**config.mk**
```make
export PLATFORM = ihp-sg13g2
export DESIGN_NAME = multicycle_control_unit
export DESIGN_NICKNAME = d
export VERILOG_FILES = /design/src/rtl/mcu_pkg.sv /design/src/rtl/mcu_output_decoder.sv /design/src/rtl/multicycle_control_unit.sv
export SDC_FILE = /design/constraint.sdc
export NUM_CORES = 1
export LEC_CHECK = 0
export BUFFER_PORTS_ARGS = -buffer_cell sg13g2_buf_2
export CAP_MARGIN = 25
export CORE_UTILIZATION = 50
export CTS_CLUSTER_DIAMETER = 100
export DETAILED_ROUTE_END_ITERATION = 8
export PLACE_DENSITY_LB_ADDON = 0.12
export SETUP_SLACK_MARGIN = 0.2
export SLEW_MARGIN = 25
export SYNTH_ARGS = -nofsm -noshare
export SYNTH_HDL_FRONTEND = slang
export SYNTH_SLANG_ARGS = --single-unit
```
**constraint.sdc**
```tcl
create_clock -name clk -period 3.6 [get_ports clk]
set_input_delay 0 -clock clk [delete_from_list [all_inputs] [get_ports clk]]
set_output_delay 0 -clock clk [all_outputs]
set_load 0.01 [all_outputs]
```
**src/rtl/mcu_pkg.sv**
```systemverilog
// Shared types and codes for the multicycle main control FSM.
// The ALU control unit imports the ALUOp codes from here.
package mcu_pkg;

  localparam logic [5:0] OP_RTYPE = 6'b000000;
  localparam logic [5:0] OP_LW    = 6'b100011;
  localparam logic [5:0] OP_SW    = 6'b101011;
  localparam logic [5:0] OP_BEQ   = 6'b000100;
  localparam logic [5:0] OP_J     = 6'b000010;
  localparam logic [5:0] OP_ADDI  = 6'b001000;

  typedef enum logic [3:0] {
    S_FETCH  = 4'd0,
    S_DECODE = 4'd1,
    S_MEMADR = 4'd2,
    S_MEMRD  = 4'd3,
    S_MEMWB  = 4'd4,
    S_MEMWR  = 4'd5,
    S_EXEC   = 4'd6,
    S_ALUWB  = 4'd7,
    S_BRANCH = 4'd8,
    S_JUMP   = 4'd9,
    S_ADDIEX = 4'd10,
    S_ADDIWB = 4'd11,
    S_TRAP   = 4'd12
  } state_t;

  localparam logic [1:0] ALUOP_ADD   = 2'b00;
  localparam logic [1:0] ALUOP_SUB   = 2'b01;
  localparam logic [1:0] ALUOP_FUNCT = 2'b10;

  localparam logic [1:0] SRCB_REG    = 2'b00;
  localparam logic [1:0] SRCB_FOUR   = 2'b01;
  localparam logic [1:0] SRCB_IMM    = 2'b10;
  localparam logic [1:0] SRCB_IMM_SH = 2'b11;

  localparam logic [1:0] PCSRC_ALU    = 2'b00;
  localparam logic [1:0] PCSRC_ALUOUT = 2'b01;
  localparam logic [1:0] PCSRC_JUMP   = 2'b10;

  typedef struct packed {
    logic       pc_write;
    logic       pc_write_cond;
    logic       ior_d;
    logic       mem_read;
    logic       mem_write;
    logic       ir_write;
    logic       mem_to_reg;
    logic       reg_write;
    logic       reg_dst;
    logic       alu_src_a;
    logic [1:0] alu_src_b;
    logic [1:0] pc_source;
    logic [1:0] alu_op;
  } ctrl_t;

endpackage

```
**src/rtl/mcu_output_decoder.sv**
```systemverilog
// Combinational state -> control word decode for the main FSM.
// Only FETCH looks at mem_ready, to gate the IR/PC write.
module mcu_output_decoder
  import mcu_pkg::*;
(
  input  state_t state,
  input  logic   mem_ready,
  output ctrl_t  ctrl
);

  always_comb begin
    ctrl = '0;
    case (state)
      S_FETCH: begin
        ctrl.mem_read  = 1'b1;
        ctrl.alu_src_b = SRCB_FOUR;
        ctrl.alu_op    = ALUOP_ADD;
        ctrl.ir_write  = mem_ready;
        ctrl.pc_write  = mem_ready;
      end
      S_DECODE: begin
        ctrl.alu_src_b = SRCB_IMM_SH;
        ctrl.alu_op    = ALUOP_ADD;
      end
      S_MEMADR, S_ADDIEX: begin
        ctrl.alu_src_a = 1'b1;
        ctrl.alu_src_b = SRCB_IMM;
        ctrl.alu_op    = ALUOP_ADD;
      end
      S_MEMRD: begin
        ctrl.mem_read = 1'b1;
        ctrl.ior_d    = 1'b1;
      end
      S_MEMWB: begin
        ctrl.reg_write  = 1'b1;
        ctrl.mem_to_reg = 1'b1;
      end
      S_MEMWR: begin
        ctrl.mem_write = 1'b1;
        ctrl.ior_d     = 1'b1;
      end
      S_EXEC: begin
        ctrl.alu_src_a = 1'b1;
        ctrl.alu_src_b = SRCB_REG;
        ctrl.alu_op    = ALUOP_FUNCT;
      end
      S_ALUWB: begin
        ctrl.reg_write = 1'b1;
        ctrl.reg_dst   = 1'b1;
      end
      S_BRANCH: begin
        ctrl.alu_src_a     = 1'b1;
        ctrl.alu_op        = ALUOP_SUB;
        ctrl.pc_write_cond = 1'b1;
        ctrl.pc_source     = PCSRC_ALUOUT;
      end
      S_JUMP: begin
        ctrl.pc_write  = 1'b1;
        ctrl.pc_source = PCSRC_JUMP;
      end
      S_ADDIWB: ctrl.reg_write = 1'b1;
      default: ctrl = '0;
    endcase
  end

endmodule

```
**src/rtl/multicycle_control_unit.sv**
```systemverilog
// Main multicycle control FSM with retire counter.
// Define MCU_ILLEGAL_TRAP_EN to trap illegal opcodes (adds `illegal`).
module multicycle_control_unit
  import mcu_pkg::*;
#(
  parameter int CNT_W = 32
) (
  input  logic             clk,
  input  logic             rst,
  input  logic [5:0]       opcode,
  input  logic             mem_ready,
  output logic             pc_write,
  output logic             pc_write_cond,
  output logic             ior_d,
  output logic             mem_read,
  output logic             mem_write,
  output logic             ir_write,
  output logic             mem_to_reg,
  output logic             reg_write,
  output logic             reg_dst,
  output logic             alu_src_a,
  output logic [1:0]       alu_src_b,
  output logic [1:0]       pc_source,
  output logic [1:0]       alu_op,
  output logic [3:0]       state,
  output logic [CNT_W-1:0] instr_count
`ifdef MCU_ILLEGAL_TRAP_EN
  ,
  output logic             illegal
`endif
);

  state_t     st;
  state_t     st_nx;
  logic [5:0] op_q;
  logic       retire;
  ctrl_t      dec;
  ctrl_t      ctrl;

  always_comb begin
    st_nx  = st;
    retire = 1'b0;
    case (st)
      S_FETCH:
        if (mem_ready) st_nx = S_DECODE;
      S_DECODE:
        case (opcode)
          OP_LW, OP_SW: st_nx = S_MEMADR;
          OP_RTYPE:     st_nx = S_EXEC;
          OP_BEQ:       st_nx = S_BRANCH;
          OP_J:         st_nx = S_JUMP;
          OP_ADDI:      st_nx = S_ADDIEX;
          default: begin
`ifdef MCU_ILLEGAL_TRAP_EN
            st_nx = S_TRAP;
`else
            st_nx  = S_FETCH;
            retire = 1'b1;
`endif
          end
        endcase
      S_MEMADR:
        st_nx = (op_q == OP_SW) ? S_MEMWR : S_MEMRD;
      S_MEMRD:
        if (mem_ready) st_nx = S_MEMWB;
      S_MEMWR:
        if (mem_ready) begin
          st_nx  = S_FETCH;
          retire = 1'b1;
        end
      S_EXEC:   st_nx = S_ALUWB;
      S_ADDIEX: st_nx = S_ADDIWB;
      S_MEMWB, S_ALUWB, S_BRANCH, S_JUMP, S_ADDIWB: begin
        st_nx  = S_FETCH;
        retire = 1'b1;
      end
`ifdef MCU_ILLEGAL_TRAP_EN
      S_TRAP: st_nx = S_TRAP;
`endif
      default: st_nx = S_FETCH;
    endcase
  end

  always_ff @(posedge clk) begin
    if (rst) begin
      st          <= S_FETCH;
      op_q        <= '0;
      instr_count <= '0;
`ifdef MCU_ILLEGAL_TRAP_EN
      illegal     <= 1'b0;
`endif
    end else begin
      st <= st_nx;
      if (st == S_DECODE) op_q <= opcode;
      if (retire) instr_count <= instr_count + CNT_W'(1);
`ifdef MCU_ILLEGAL_TRAP_EN
      if (st_nx == S_TRAP) illegal <= 1'b1;
`endif
    end
  end

  mcu_output_decoder u_dec (
    .state     (st),
    .mem_ready (mem_ready),
    .ctrl      (dec)
  );

  // Reset forces every strobe and select low, even mid-instruction.
  assign ctrl = rst ? '0 : dec;

  assign pc_write      = ctrl.pc_write;
  assign pc_write_cond = ctrl.pc_write_cond;
  assign ior_d         = ctrl.ior_d;
  assign mem_read      = ctrl.mem_read;
  assign mem_write     = ctrl.mem_write;
  assign ir_write      = ctrl.ir_write;
  assign mem_to_reg    = ctrl.mem_to_reg;
  assign reg_write     = ctrl.reg_write;
  assign reg_dst       = ctrl.reg_dst;
  assign alu_src_a     = ctrl.alu_src_a;
  assign alu_src_b     = ctrl.alu_src_b;
  assign pc_source     = ctrl.pc_source;
  assign alu_op        = ctrl.alu_op;
  assign state         = st;

endmodule

```
# Word level (Yosys, flattened, before mapping)

Index checks and enable logic that the tools add are counted.

Add/subtract/negate cells: 1
Multiply operators: 0
Div/mod/pow operators: 0
$lt $le $gt $ge: 0
Equality and inequality tests: 20
Shifts and indexed selects: 0
Multiplexer cells: 23
Bitwise gates (word level): 0
Reduce and logical (&&, ||, !) cells: 11

Operators by type and width:

| kind                  | number |
|---|---|
| $add 32x1->32 const B | 1 |
| $pmux 4 s7            | 1 |
| $pmux 4 s5            | 1 |
| $eq 6x6->1 const B    | 3 |
| $eq 4x3->1 const B    | 4 |
| $eq 4x4->1 const B    | 4 |
| $mux 16               | 1 |
| $mux 4                | 3 |
| $mux 1                | 11 |
| $eq 4x2->1 const B    | 2 |
| $pmux 2 s2            | 2 |
| $reduce_or 2->1       | 4 |
| $eq 6x2->1 const B    | 1 |
| $eq 6x3->1 const B    | 1 |
| $eq 6x4->1 const B    | 1 |
| $logic_not 6->1       | 1 |
| $ne 2x2->1 const B    | 3 |
| $pmux 2 s3            | 1 |
| $reduce_or 6->1       | 1 |
| $reduce_or 5->1       | 1 |
| $eq 4x1->1 const B    | 1 |
| $logic_not 4->1       | 1 |
| $reduce_or 4->1       | 1 |
| $mux 3                | 1 |
| other kinds (4)       | 4 |

Bits in registers: 42
Latch bits: 0
Memory bits (writable): 0
Memory bits (read-only): 0
Input bits: 9
Output and inout port bits: 52
Word-level logic and storage cells: 58
Memories: 0

# Logic depth before layout (Yosys ltp)

Gate-level depths: netlist (run 1).

Depth after elaboration: 4
Mapped depth: 10
Gate-level depth less buffers: 6

# By module

A second synthesis (run 1) with hierarchy kept.

Cells, all modules: 369
Area, all modules: 5305.2 µm²

By module, submodules not included:

| module                  | times used | cells an instance | area each (µm²) | sequential area each (µm²) |
|---|---|---|---|---|
| multicycle_control_unit | 1          | 334               | 4949.6          | 2057.5 |
| mcu_output_decoder      | 1          | 35                | 355.6           | 0.0 |

# Worst setup path after synthesis (run 1)

No wires, ideal clock.

Kind: reg2reg
From: register instr_count[2]
To: register instr_count[23]
Library setup time: 118 ps
Data arrival time: 1301 ps
Required time: 3482 ps
Slack: 2180 ps
Cell stages (with the launch flop): 8
Path buffers: 1
Clock period less this slack: 1420 ps
Path through: dfrbpq_1 and4_2 nand4_1 or2_1 or2_1 buf_4 or4_1 mux2_1

Longest elaborated chain between the ends: 1

RTL lines:

| what                   | line                          | text |
|---|---|---|
| start, declared        | multicycle_control_unit.sv:26 | `output logic [CNT_W-1:0] instr_count` |
| start signal, assigned | multicycle_control_unit.sv:95 | `if (retire) instr_count <= instr_count + CNT_W'(1);` |
| $add 32x1->32          | multicycle_control_unit.sv:95 |  |

Every way passes these cells.
A chain may end at the register's enable or synchronous reset.

# Worst setup path after layout (run 1)

From: register st[3], in the netlist state[3]
To: register instr_count[23]

Longest elaborated chain between the ends: 3
Elaborated cells on any way between the ends: 9
Those cells by class: eq/ne (7); mux (1); reduce/logical (1)

RTL lines:

| what                                            | line                          | text |
|---|---|---|
| start, declared                                 | multicycle_control_unit.sv:33 | `state_t st;` |
| start signal, assigned                          | multicycle_control_unit.sv:93 | `st <= st_nx;` |
| $eq 4x4->1 / $eq 4x3->1 (equally long branches) | multicycle_control_unit.sv:43 | `case (st)` |
| $reduce_or 5->1                                 | multicycle_control_unit.sv:43 |  |
| $pmux 1 s3 (*)                                  | multicycle_control_unit.sv:43 |  |

Mark *: on every way between the ends. The rest lies on a longest branch, timed or not.

==> results_dict.tcl, run 1 <==
set metrics [dict create \
    dp_hpwl_um 6820 \
    max_cap_violations 0 \
    drtAntennaViolNets 0 \
    hold_class "in2reg" \
    cpPeakStageDelay_ns 0.28 \
    ys_top_cells_by_area "dfrbpq_1 (43%), a21oi_1 (5.9%), nand2_1 (4.7%)" \
    numPortBuffers 60 \
    drive_gt1_share_pct 17.3 \
    synth_most_common_cell "dfrbpq_1" \
    outcome "finished clean" \
    end_kind "register" \
    drc 0 \
    cts_tree "built" \
    htree_levels 3 \
    rsz0062_at_grt "no" \
    yosysUniqueCellTypes 37 \
    yosysSeqAreaShare_pct 43.3 \
    start_kind "register" \
    tns_ns 0 \
    syn_to_final_growth_pct 21.7 \
    cts.sinks 42 \
    ys_ff_latch 42 \
    swShare_pct 23.7 \
    worst_slack_ns 1.93 \
    clkSlewWorstSetupHoldPaths_ns 0.05 \
    fin_crit_sh_pct 46.4 \
    yosysTopAreaCell "dfrbpq_1" \
    crit_arrival_ns 1.77 \
    gp_congestion 0.484 \
    gr-total-overflow 0 \
    antenna_found_initial 0 \
    grtUsageTotal_pct 7.15 \
    crit_slowest_cell "or4_1" \
    finalHoldViolations 0 \
    worstMarginPinSlew_ns 0.383 \
    cts_resized 0 \
    crit_fanout 8 \
    sequentialPowerShare_pct 60.2 \
    drt_iter0_markers 183 \
    drv_fanout 0 \
    rows 25 \
    initial_core_util_pct 51.8 \
    taps 0 \
    p_int_mw 0.875 \
    crit_type "reg2reg" \
    required_ns 3.70 \
    clockPowerShare_pct 18.0 \
    finalSetupViolCount 0 \
    final_nets 444 \
    crit_chain "buf_1 > nor2_2 > nand2_2 > or4_1 > and2_1 > buf_1 > or4_1 > mux2_1" \
    root_buffer "buf_4" \
    diodes 0 \
    ys_dominant_reg_cell "dfrbpq_1" \
    clk_latency_ns 0.23 \
    syn_area_mm2 0.00475 \
    synthTopCellsByCount "dfrbpq_1 (42), a21oi_1 (31), nand2_1 (31)" \
    min_period_ns 1.67 \
    powerDensity_mw_per_mm2 199 \
    num_vias 2429 \
    die_w_um 132 \
    grt_pass1_wl_um 14400 \
    grt_max_degree 9 \
    timing.fmax_mhz 599 \
    dr.pass1.iters 4 \
    crit_family "simple AND/OR/NAND/NOR gates" \
    fillers 507 \
    vias_per_cell 5.53 \
    critPathBufInv 2 \
    die_h_um 132 \
    combinationalPowerShare_pct 21.8 \
    drv_slew 0 \
    routed_wl_um 8820 \
    p_sw_mw 0.272 \
    grt_pass1_vias 2437 \
    peakVddDrop_mv 2.29 \
    wl_per_cell_um 20.1 \
    syn_area_per_cell_um2 14.9 \
    yosysTopAreaCellShare_pct 43.3 \
    cts_buffer_depth 2 \
    synthCells 318 \
    dieArea_mm2 0.0175 \
    finClkSkew_ns 0.00701 \
    core_area_mm2 0.00916 \
    ios 61 \
    slew-limit-headroom_pct 84.7 \
    numCtsBuffers 9 \
    p_leak_nw 232 \
    post-place-ws_ns 1.95 \
    synth_warnings 1 \
]
-- power by group through the flow --
| stage | Combinational (mW) | Clock (mW) | Sequential, mW |
|---|---|---|---|
| 2_1_floorplan | 0.178 | 0 | 0.702 |
| 3_3_place_gp | 0.246 | 0 | 0.699 |
| 3_5_place_dp | 0.246 | 0 | 0.700 |
| 4_1_cts | 0.251 | 0.214 | 0.691 |
| 5_1_grt | 0.285 | 0.234 | 0.692 |
| 6_report | 0.251 | 0.207 | 0.690 |
-- metrics by stage --
stage                     hold WS (ns)  utilization (%)  power [mW]  area, um2  cells
after global routing            0.0434             63.1        1.21       5780    439
final                           0.0522             63.1        1.15       5780    439
after CTS                       0.0385             63.1        1.16       5780    439
after detailed placement         0.198             60.2       0.946       5520    418
after global placement           0.199             60.2       0.945       5520    418
after floorplan                 0.0719                -       0.881       5050    359
-- layout make-up --
cell class / instances / area (um2) / share of cell area [%]
Clock buffer: 9 / 131 / 2.26
Clock inverter: 6 / 32.7 / 0.565
Inverter: 14 / 76.2 / 1.32
Multi-Input combinational cell: 240 / 2390 / 41.4
Sequential cell: 42 / 2060 / 35.6
Tie cell: 42 / 305 / 5.27
Timing Repair Buffer: 86 / 787 / 13.6
-- cell families after synthesis --
group | share of synthesized area (%)
other | 0.153
AOI/OAI and AO/OA | 11.8
buffers and inverters | 6.15
DFF | 43.3
xor gates and xnor gates | 2.45
muxes | 4.20
and+or+nand+nor | 31.9
-- flip-flops by register name (all words and copies together) (netlist names) --
register     cells
instr_count     32
op_q             6
state            4
-- per-layer routing --
metal	vias up	GRT usage (%)	routed length, um	part of all wire [%]
Metal1	1322	-	-	-
Metal2	1051	18.7	4600	52
Metal3	56	10.9	3910	44
Metal4	0	0	308	3.5
Metal5	-	0	0	0
-- layout by cell type (no fill, tap or decap), types with 7 or more instances in the layout --
cell type and instances:
buf_1 20, buf_4 9, and2_1 8, a21oi_1 31, nor4_1 7, mux2_1 11
nor3_1 20, tiehi 42, dfrbpq_1 42, buf_2 60, or3_1 8, nor2b_1 15
nand3_1 7, inv_1 20, nand3b_1 8, nand2_1 31, nor2_1 29, o21ai_1 22
-- repair_timing --
item | CTS | global route
hold buffers | 6 | 0
setup endpoints to repair | 0 | 0
setup buffers | 0 | 0
hold endpoints to repair | 6 | 0
-- final timing paths --
path / from / endpoint / slack (ns) / cells after the start
worst max register to register: state[3] / instr_count[23] / 1.93 / 8
worst min-delay path: rst / instr_count[21] / 0.05 / 3
worst min register to register: op_q[2] / op_q[2] / 0.30 / 2
worst max-delay path: state[3] / instr_count[23] / 1.93 / 8
-- tightest hold or removal path: stages --
cell and delay, ns:
buf_2 0.09, nor2_1 0.04, mux2_1 0.11
Power figures use the tool's default switching activity.
==> inputs of run 2 (changes only) <==
--- a/config.mk
+++ b/config.mk
@@ -5,6 +5,7 @@
 export SDC_FILE = /design/constraint.sdc
 export NUM_CORES = 1
 export LEC_CHECK = 0
+export ABC_AREA = 1
 export BUFFER_PORTS_ARGS = -buffer_cell sg13g2_buf_2
 export CAP_MARGIN = 25
 export CORE_UTILIZATION = 50
==> constraint.sdc (replaced) <==
create_clock -name clk -period 1.7 [get_ports clk]
set_input_delay 0 -clock clk [delete_from_list [all_inputs] [get_ports clk]]
set_output_delay 0 -clock clk [all_outputs]
set_load 0.01 [all_outputs]
==> results_dict.tcl, run 2 <==
set metrics [dict create \
    combinationalPowerShare_pct 11.6 \
    die_w_um 128 \
    cts.sinks 42 \
    final_cell_count_no_fill 490 \
    drv_fanout 0 \
    wl_per_cell_um 19.3 \
    hold_depth 3 \
    drive_gt1_share_pct 27.1 \
    clkSlewWorstSetupHoldPaths_ns 0.05 \
    initial_core_util_pct 51.6 \
    synth_most_common_cell "nor2_1" \
    end_kind "register" \
    p_sw_mw 0.402 \
    crit_type "reg2reg" \
    num_vias 2506 \
    rsz0062_at_grt "yes" \
    top_register "instr_count" \
    synth_comb_area_leader "simple AND/OR/NAND/NOR gates" \
    synth_compound_area_share_pct 9.21 \
    routed_wl_um 9450 \
    htree_levels 3 \
    yosys.area_share.simple_pct 33.5 \
    yosysUniqueCellTypes 27 \
    yosysTopAreaCell "dfrbpq_1" \
    ys_dominant_reg_cell "dfrbpq_1" \
    numCtsBuffers 9 \
    grt_pass1_vias 2405 \
    grt_pass1_wl_um 14300 \
    grt_max_degree 9 \
    synthCells 315 \
    worstMarginPinSlew_ns 0.200 \
    rows 24 \
    max_cap_violations 0 \
    gr-total-overflow 0 \
    ys_top_cells_by_area "dfrbpq_1 (48%), nor2_1 (8.9%), nand2_1 (7.6%)" \
    dp_hpwl_um 6830 \
    hold_class "in2reg" \
    drc 0 \
    start_kind "register" \
    rr_worst_depth 14 \
    gp_congestion 0.509 \
    die_h_um 128 \
    slew-limit-headroom_pct 92.0 \
    drv_slew 0 \
    syn_area_per_cell_um2 13.7 \
    final_common_cell "buf_2" \
    p_int_mw 1.68 \
    vias_per_cell 5.11 \
    critPathBufInv 1 \
    taps 0 \
    synth_warnings 1 \
    swShare_pct 19.3 \
    crit_slowest_cell "dfrbpq_2" \
    cpPeakStageDelay_ns 0.21 \
    finClkSkew_ns 0.00978 \
    dieArea_mm2 0.0164 \
    p_leak_nw 176 \
    ys_ff_latch 42 \
    final_cell_mix "buf_2 (65), buf_1 (57), inv_1 (42), tiehi (42), nor2_1 (40)" \
    ios 61 \
    cts_buffer_depth 2 \
    required_ns 1.81 \
    worst_path_most_repeated_cell "nand2_2" \
    yosysTopAreaCellShare_pct 47.7 \
    drtAntennaViolNets 0 \
    synthTopCellsByCount "nor2_1 (53), nand2_1 (45), dfrbpq_1 (42), inv_1 (42), nor3_1 (26)" \
    crit_family "simple AND/OR/NAND/NOR gates" \
    clk_latency_ns 0.24 \
    sequentialPowerShare_pct 67.3 \
    cp_num_cells 14 \
    largest_reg_flops 32 \
    peakVddDrop_mv 2.24 \
    drt_iter0_markers 122 \
    cts_tree "built" \
    fin_crit_sh_pct 87.1 \
    min_period_ns 1.48 \
    dp.cells 424 \
    core_area_mm2 0.00836 \
    timing.fmax_mhz 676 \
    synthMuxAreaShare_pct 0 \
    tns_ns 0 \
    antenna_found_initial 0 \
    yosysSeqAreaShare_pct 47.7 \
    syn_area_mm2 0.00431 \
    crit_arrival_ns 1.59 \
    synth_xor_xnor_area_share_pct 1.68 \
    crit_fanout 4 \
    finalSetupViolCount 0 \
    crit_chain "inv_4 > nand2_2 > nor2_2 > nand2_2 > nor2_2 > nand2_2 > nand2_2 > nand3_1 > nor3_2 > nand3_1 > nor3_2 > nand2_2 > nand2b_1 > nor2b_2" \
    clockPowerShare_pct 21.1 \
    numPortBuffers 60 \
    finalHoldViolations 0 \
    root_buffer "buf_4" \
    grtUsageTotal_pct 7.78 \
    outcome "finished clean" \
    diodes 0 \
    syn_to_final_growth_pct 37.8 \
    powerDensity_mw_per_mm2 350 \
    final_nets 495 \
    dr.pass1.iters 4 \
]
run 2: cell count changes after synthesis, moves of 8 or more:
cell,previous run,this run
inv_1,14,42
nand3b_1,8,0
o21ai_1,22,13
nand2_1,31,45
a21oi_1,31,23
nor2_1,29,53
nor2b_1,15,6
or3_1,8,0
mux2_1,11,0
run 2: layout make-up:
type	count	area, um2
fillers	436	2420
tie cells	42	305
repair buffers	127	1090
clock buffers	9	131
clock inverters	6	32.7
inverters	47	290
multi-input cells	217	2030
flip-flops and latches	42	2070
run 2: power by group through the flow:
stage | logic [mW] | registers [mW] | clock network [mW]
2_1_floorplan | 0.127 | 1.42 | 0
3_3_place_gp | 0.196 | 1.42 | 0
3_5_place_dp | 0.201 | 1.42 | 0
4_1_cts | 0.219 | 1.40 | 0.449
5_1_grt | 0.267 | 1.40 | 0.494
6_report | 0.241 | 1.40 | 0.440
run 2: worst paths after layout:
kind	startpoint	endpoint	slack, ns
hold / removal	opcode[3]	op_q[3]	0.03
hold reg to reg	op_q[5]	op_q[5]	0.30
setup / recovery	state[2]	instr_count[29]	0.22
setup reg to reg	state[2]	instr_count[29]	0.22
run 2: worst reg2reg max path, stage delays in order, from the launching register on:
cell and delay [ns]:
dfrbpq_2 0.21, inv_4 0.04, nand2_2 0.07, nor2_2 0.08
nand2_2 0.05, nor2_2 0.05, nand2_2 0.06, nand2_2 0.07
nand3_1 0.13, nor3_2 0.10, nand3_1 0.14, nor3_2 0.13
nand2_2 0.07, nand2b_1 0.05, nor2b_2 0.10
run 2: what timing repair did:
action,in CTS,in global routing
cloned,0,0
setup buffers,23,23
pin swaps,10,19
gates resized for setup,7,32
hold buffers,5,0
setup endpoints to repair,10,21
endpoints found under the hold margin,5,0
run 2: per-layer routing:
layer | global-route usage [%] | vias to the layer above | wire length, um | part of all wire, %
Metal5 | 0 | - | 0 | 0
Metal4 | 0.0586 | 0 | 329 | 3.5
Metal3 | 11.2 | 76 | 3530 | 37
Metal2 | 21.0 | 1079 | 5600 | 59
Metal1 | - | 1351 | - | -
run 2: cell families (layout without fill, tap and decap cells):
kind of cell,count (synthesis),in the layout
buffers and inverters,55,189
DFF,42,42
other,1,42
and+or+nand+nor,171,171
xor gates and xnor gates,5,5
AOI/OAI and AO/OA,41,41
run 2: metrics by stage:
step	hold WS, ns	utilization, %	cell area [um2]	setup WS, ns	total power, mW
2_1_floorplan	0.0445	-	4630	0.172	1.54
3_3_place_gp	0.183	62.6	5230	0.121	1.61
3_5_place_dp	0.184	62.6	5230	0.0565	1.62
4_1_cts	0.0268	67.8	5660	0.192	2.07
5_1_grt	0.0365	71.1	5940	0.0893	2.17
6_report	0.0314	71.1	5940	0.220	2.08
==> inputs of run 3 (changes only) <==
--- a/config.mk
+++ b/config.mk
@@ -8,7 +8,7 @@
 export ABC_AREA = 1
 export BUFFER_PORTS_ARGS = -buffer_cell sg13g2_buf_2
 export CAP_MARGIN = 25
-export CORE_UTILIZATION = 50
+export CORE_UTILIZATION = 48
 export CTS_CLUSTER_DIAMETER = 100
 export DETAILED_ROUTE_END_ITERATION = 8
 export PLACE_DENSITY_LB_ADDON = 0.12
==> results_dict.tcl, run 3 (synthesized netlist as in run 2, its figures left out) <==
set metrics [dict create \
    fillers 455 \
    multi_input_area_mm2 0.00209 \
    num_vias 2507 \
    drv_slew 0 \
    final_cell_mix "buf_2 (66), buf_1 (53), inv_1 (42), tiehi (42), nand2_1 (38)" \
    cts.sinks 42 \
    taps 0 \
    top_register "instr_count" \
    drc 0 \
    drive_gt1_share_pct 30.7 \
    grt_max_degree 9 \
    dp_hpwl_um 6730 \
    start_kind "register" \
    crit_type "reg2reg" \
    syn_to_final_growth_pct 39.3 \
    outcome "finished clean" \
    drv_fanout 0 \
    required_ns 1.80 \
    timing.fmax_mhz 657 \
    finalHoldViolations 0 \
    final_nets 492 \
    die_h_um 130 \
    swShare_pct 19.4 \
    regArea_mm2 0.00208 \
    tns_ns 0 \
    sequentialPowerShare_pct 66.8 \
    combinationalPowerShare_pct 12.0 \
    vias_per_cell 5.14 \
    peakVddDrop_mv 3.98 \
    root_buffer "buf_4" \
    worstMarginPinSlew_ns 0.214 \
    core_area_mm2 0.00853 \
    die_w_um 130 \
    grtUsageTotal_pct 7.25 \
    finalInstanceArea_mm2 0.00601 \
    final_common_cell "buf_2" \
    p_sw_mw 0.409 \
    gp_congestion 0.506 \
    worst_path_most_repeated_cell "nor2_2" \
    routed_wl_um 9390 \
    cts_buffer_depth 2 \
    powerDensity_mw_per_mm2 350 \
    clkSlewWorstSetupHoldPaths_ns 0.05 \
    crit_fanout 4 \
    ios 61 \
    grt_pass1_wl_um 14300 \
    power.total_mw 2.10 \
    dr.pass1.iters 8 \
    cts_tree "built" \
    initial_core_util_pct 50.6 \
    hold_class "in2reg" \
    whs_ns 0.0986 \
    crit_slowest_cell "dfrbpq_2" \
    place_area_mm2 0.00522 \
    largest_reg_flops 32 \
    clk_latency_ns 0.23 \
    end_kind "register" \
    htree_levels 3 \
    cpPeakStageDelay_ns 0.21 \
    diodes 0 \
    numCtsBuffers 9 \
    p_int_mw 1.69 \
    rsz0062_at_grt "yes" \
    fin_crit_sh_pct 89.6 \
    gr-total-overflow 0 \
    crit_chain "inv_4 > nor2_2 > nand2_2 > o21ai_1 > nor2_1 > nand2_2 > nand3_1 > nor3_2 > buf_1 > buf_2 > inv_2 > nor2_2 > and2_1 > nor2_2 > nor3_2" \
    max_cap_violations 0 \
    p_leak_nw 181 \
    crit_arrival_ns 1.62 \
    min_period_ns 1.52 \
    clockPowerShare_pct 21.3 \
    grt_pass1_vias 2380 \
    numPortBuffers 60 \
    finClkSkew_ns 0.00818 \
    rows 24 \
    antenna_found_initial 0 \
    drt_iter0_markers 131 \
    slew-limit-headroom_pct 91.5 \
    wl_per_cell_um 19.2 \
    drtAntennaViolNets 0 \
    finalSetupViolCount 0 \
    dieArea_mm2 0.0169 \
]
[run 3: path summary, 6_finish.rpt]
check | start | to | slack [ns] | cells after the start
max | state[2] | instr_count[25] | 0.18 | 15
min | mem_ready | state[0] | 0.1 | 4
max reg2reg | state[2] | instr_count[25] | 0.18 | 15
min reg2reg | op_q[5] | op_q[5] | 0.29 | 2
[run 3: worst max-delay path: cells and delay by family, from the launching register on]
family          cells  cell delay [ns]
simple gates       10             0.85
buf+inv             4             0.24
flops               1             0.21
compound gates      1             0.09
[run 3: what timing repair did]
| item | in CTS | in global routing |
|---|---|---|
| hold buffers | 6 | 0 |
| resized for setup | 7 | 48 |
| setup buffers | 21 | 23 |
| endpoints found under the setup margin | 11 | 18 |
| pin swaps | 10 | 27 |
| endpoints found under the hold margin | 6 | 0 |
[run 3: area by class of cell]
class / count / share of cell area [%]
timing repair buffer: 124 / 17.9
multi-input combinational: 217 / 34.8
inverter: 47 / 4.83
clock buffer: 10 / 2.29
sequential: 42 / 34.6
tie: 42 / 5.07
clock inverter: 6 / 0.543
[run 3: routing by layer]
metal | wire length (um) | track usage [%] | vias up
Metal1 | - | - | 1344
Metal3 | 3760 | 10.6 | 60
Metal2 | 5380 | 19.5 | 1103
Metal5 | 0 | 0 | -
Metal4 | 241 | 0 | 0
[run 3: per-stage QoR]
| stage | setup slack (ns) | std cells | utilization [%] |
|---|---|---|---|
| finish | 0.177 | 488 | 70.4 |
| global placement | 0.0920 | 422 | 61.1 |
| detailed placement | 0.0784 | 422 | 61.1 |
| global route | 0.0791 | 488 | 70.4 |
| floorplan | 0.172 | 356 | - |
| CTS | 0.195 | 465 | 66.4 |
[run 3: power by group through the flow]
stage          sequential, mW  combinational [mW]  clock, mW
2_1_floorplan            1.42               0.127          0
3_3_place_gp             1.42               0.198          0
3_5_place_dp             1.42               0.201          0
4_1_cts                  1.40               0.227      0.463
5_1_grt                  1.41               0.281      0.496
6_report                 1.40               0.252      0.448
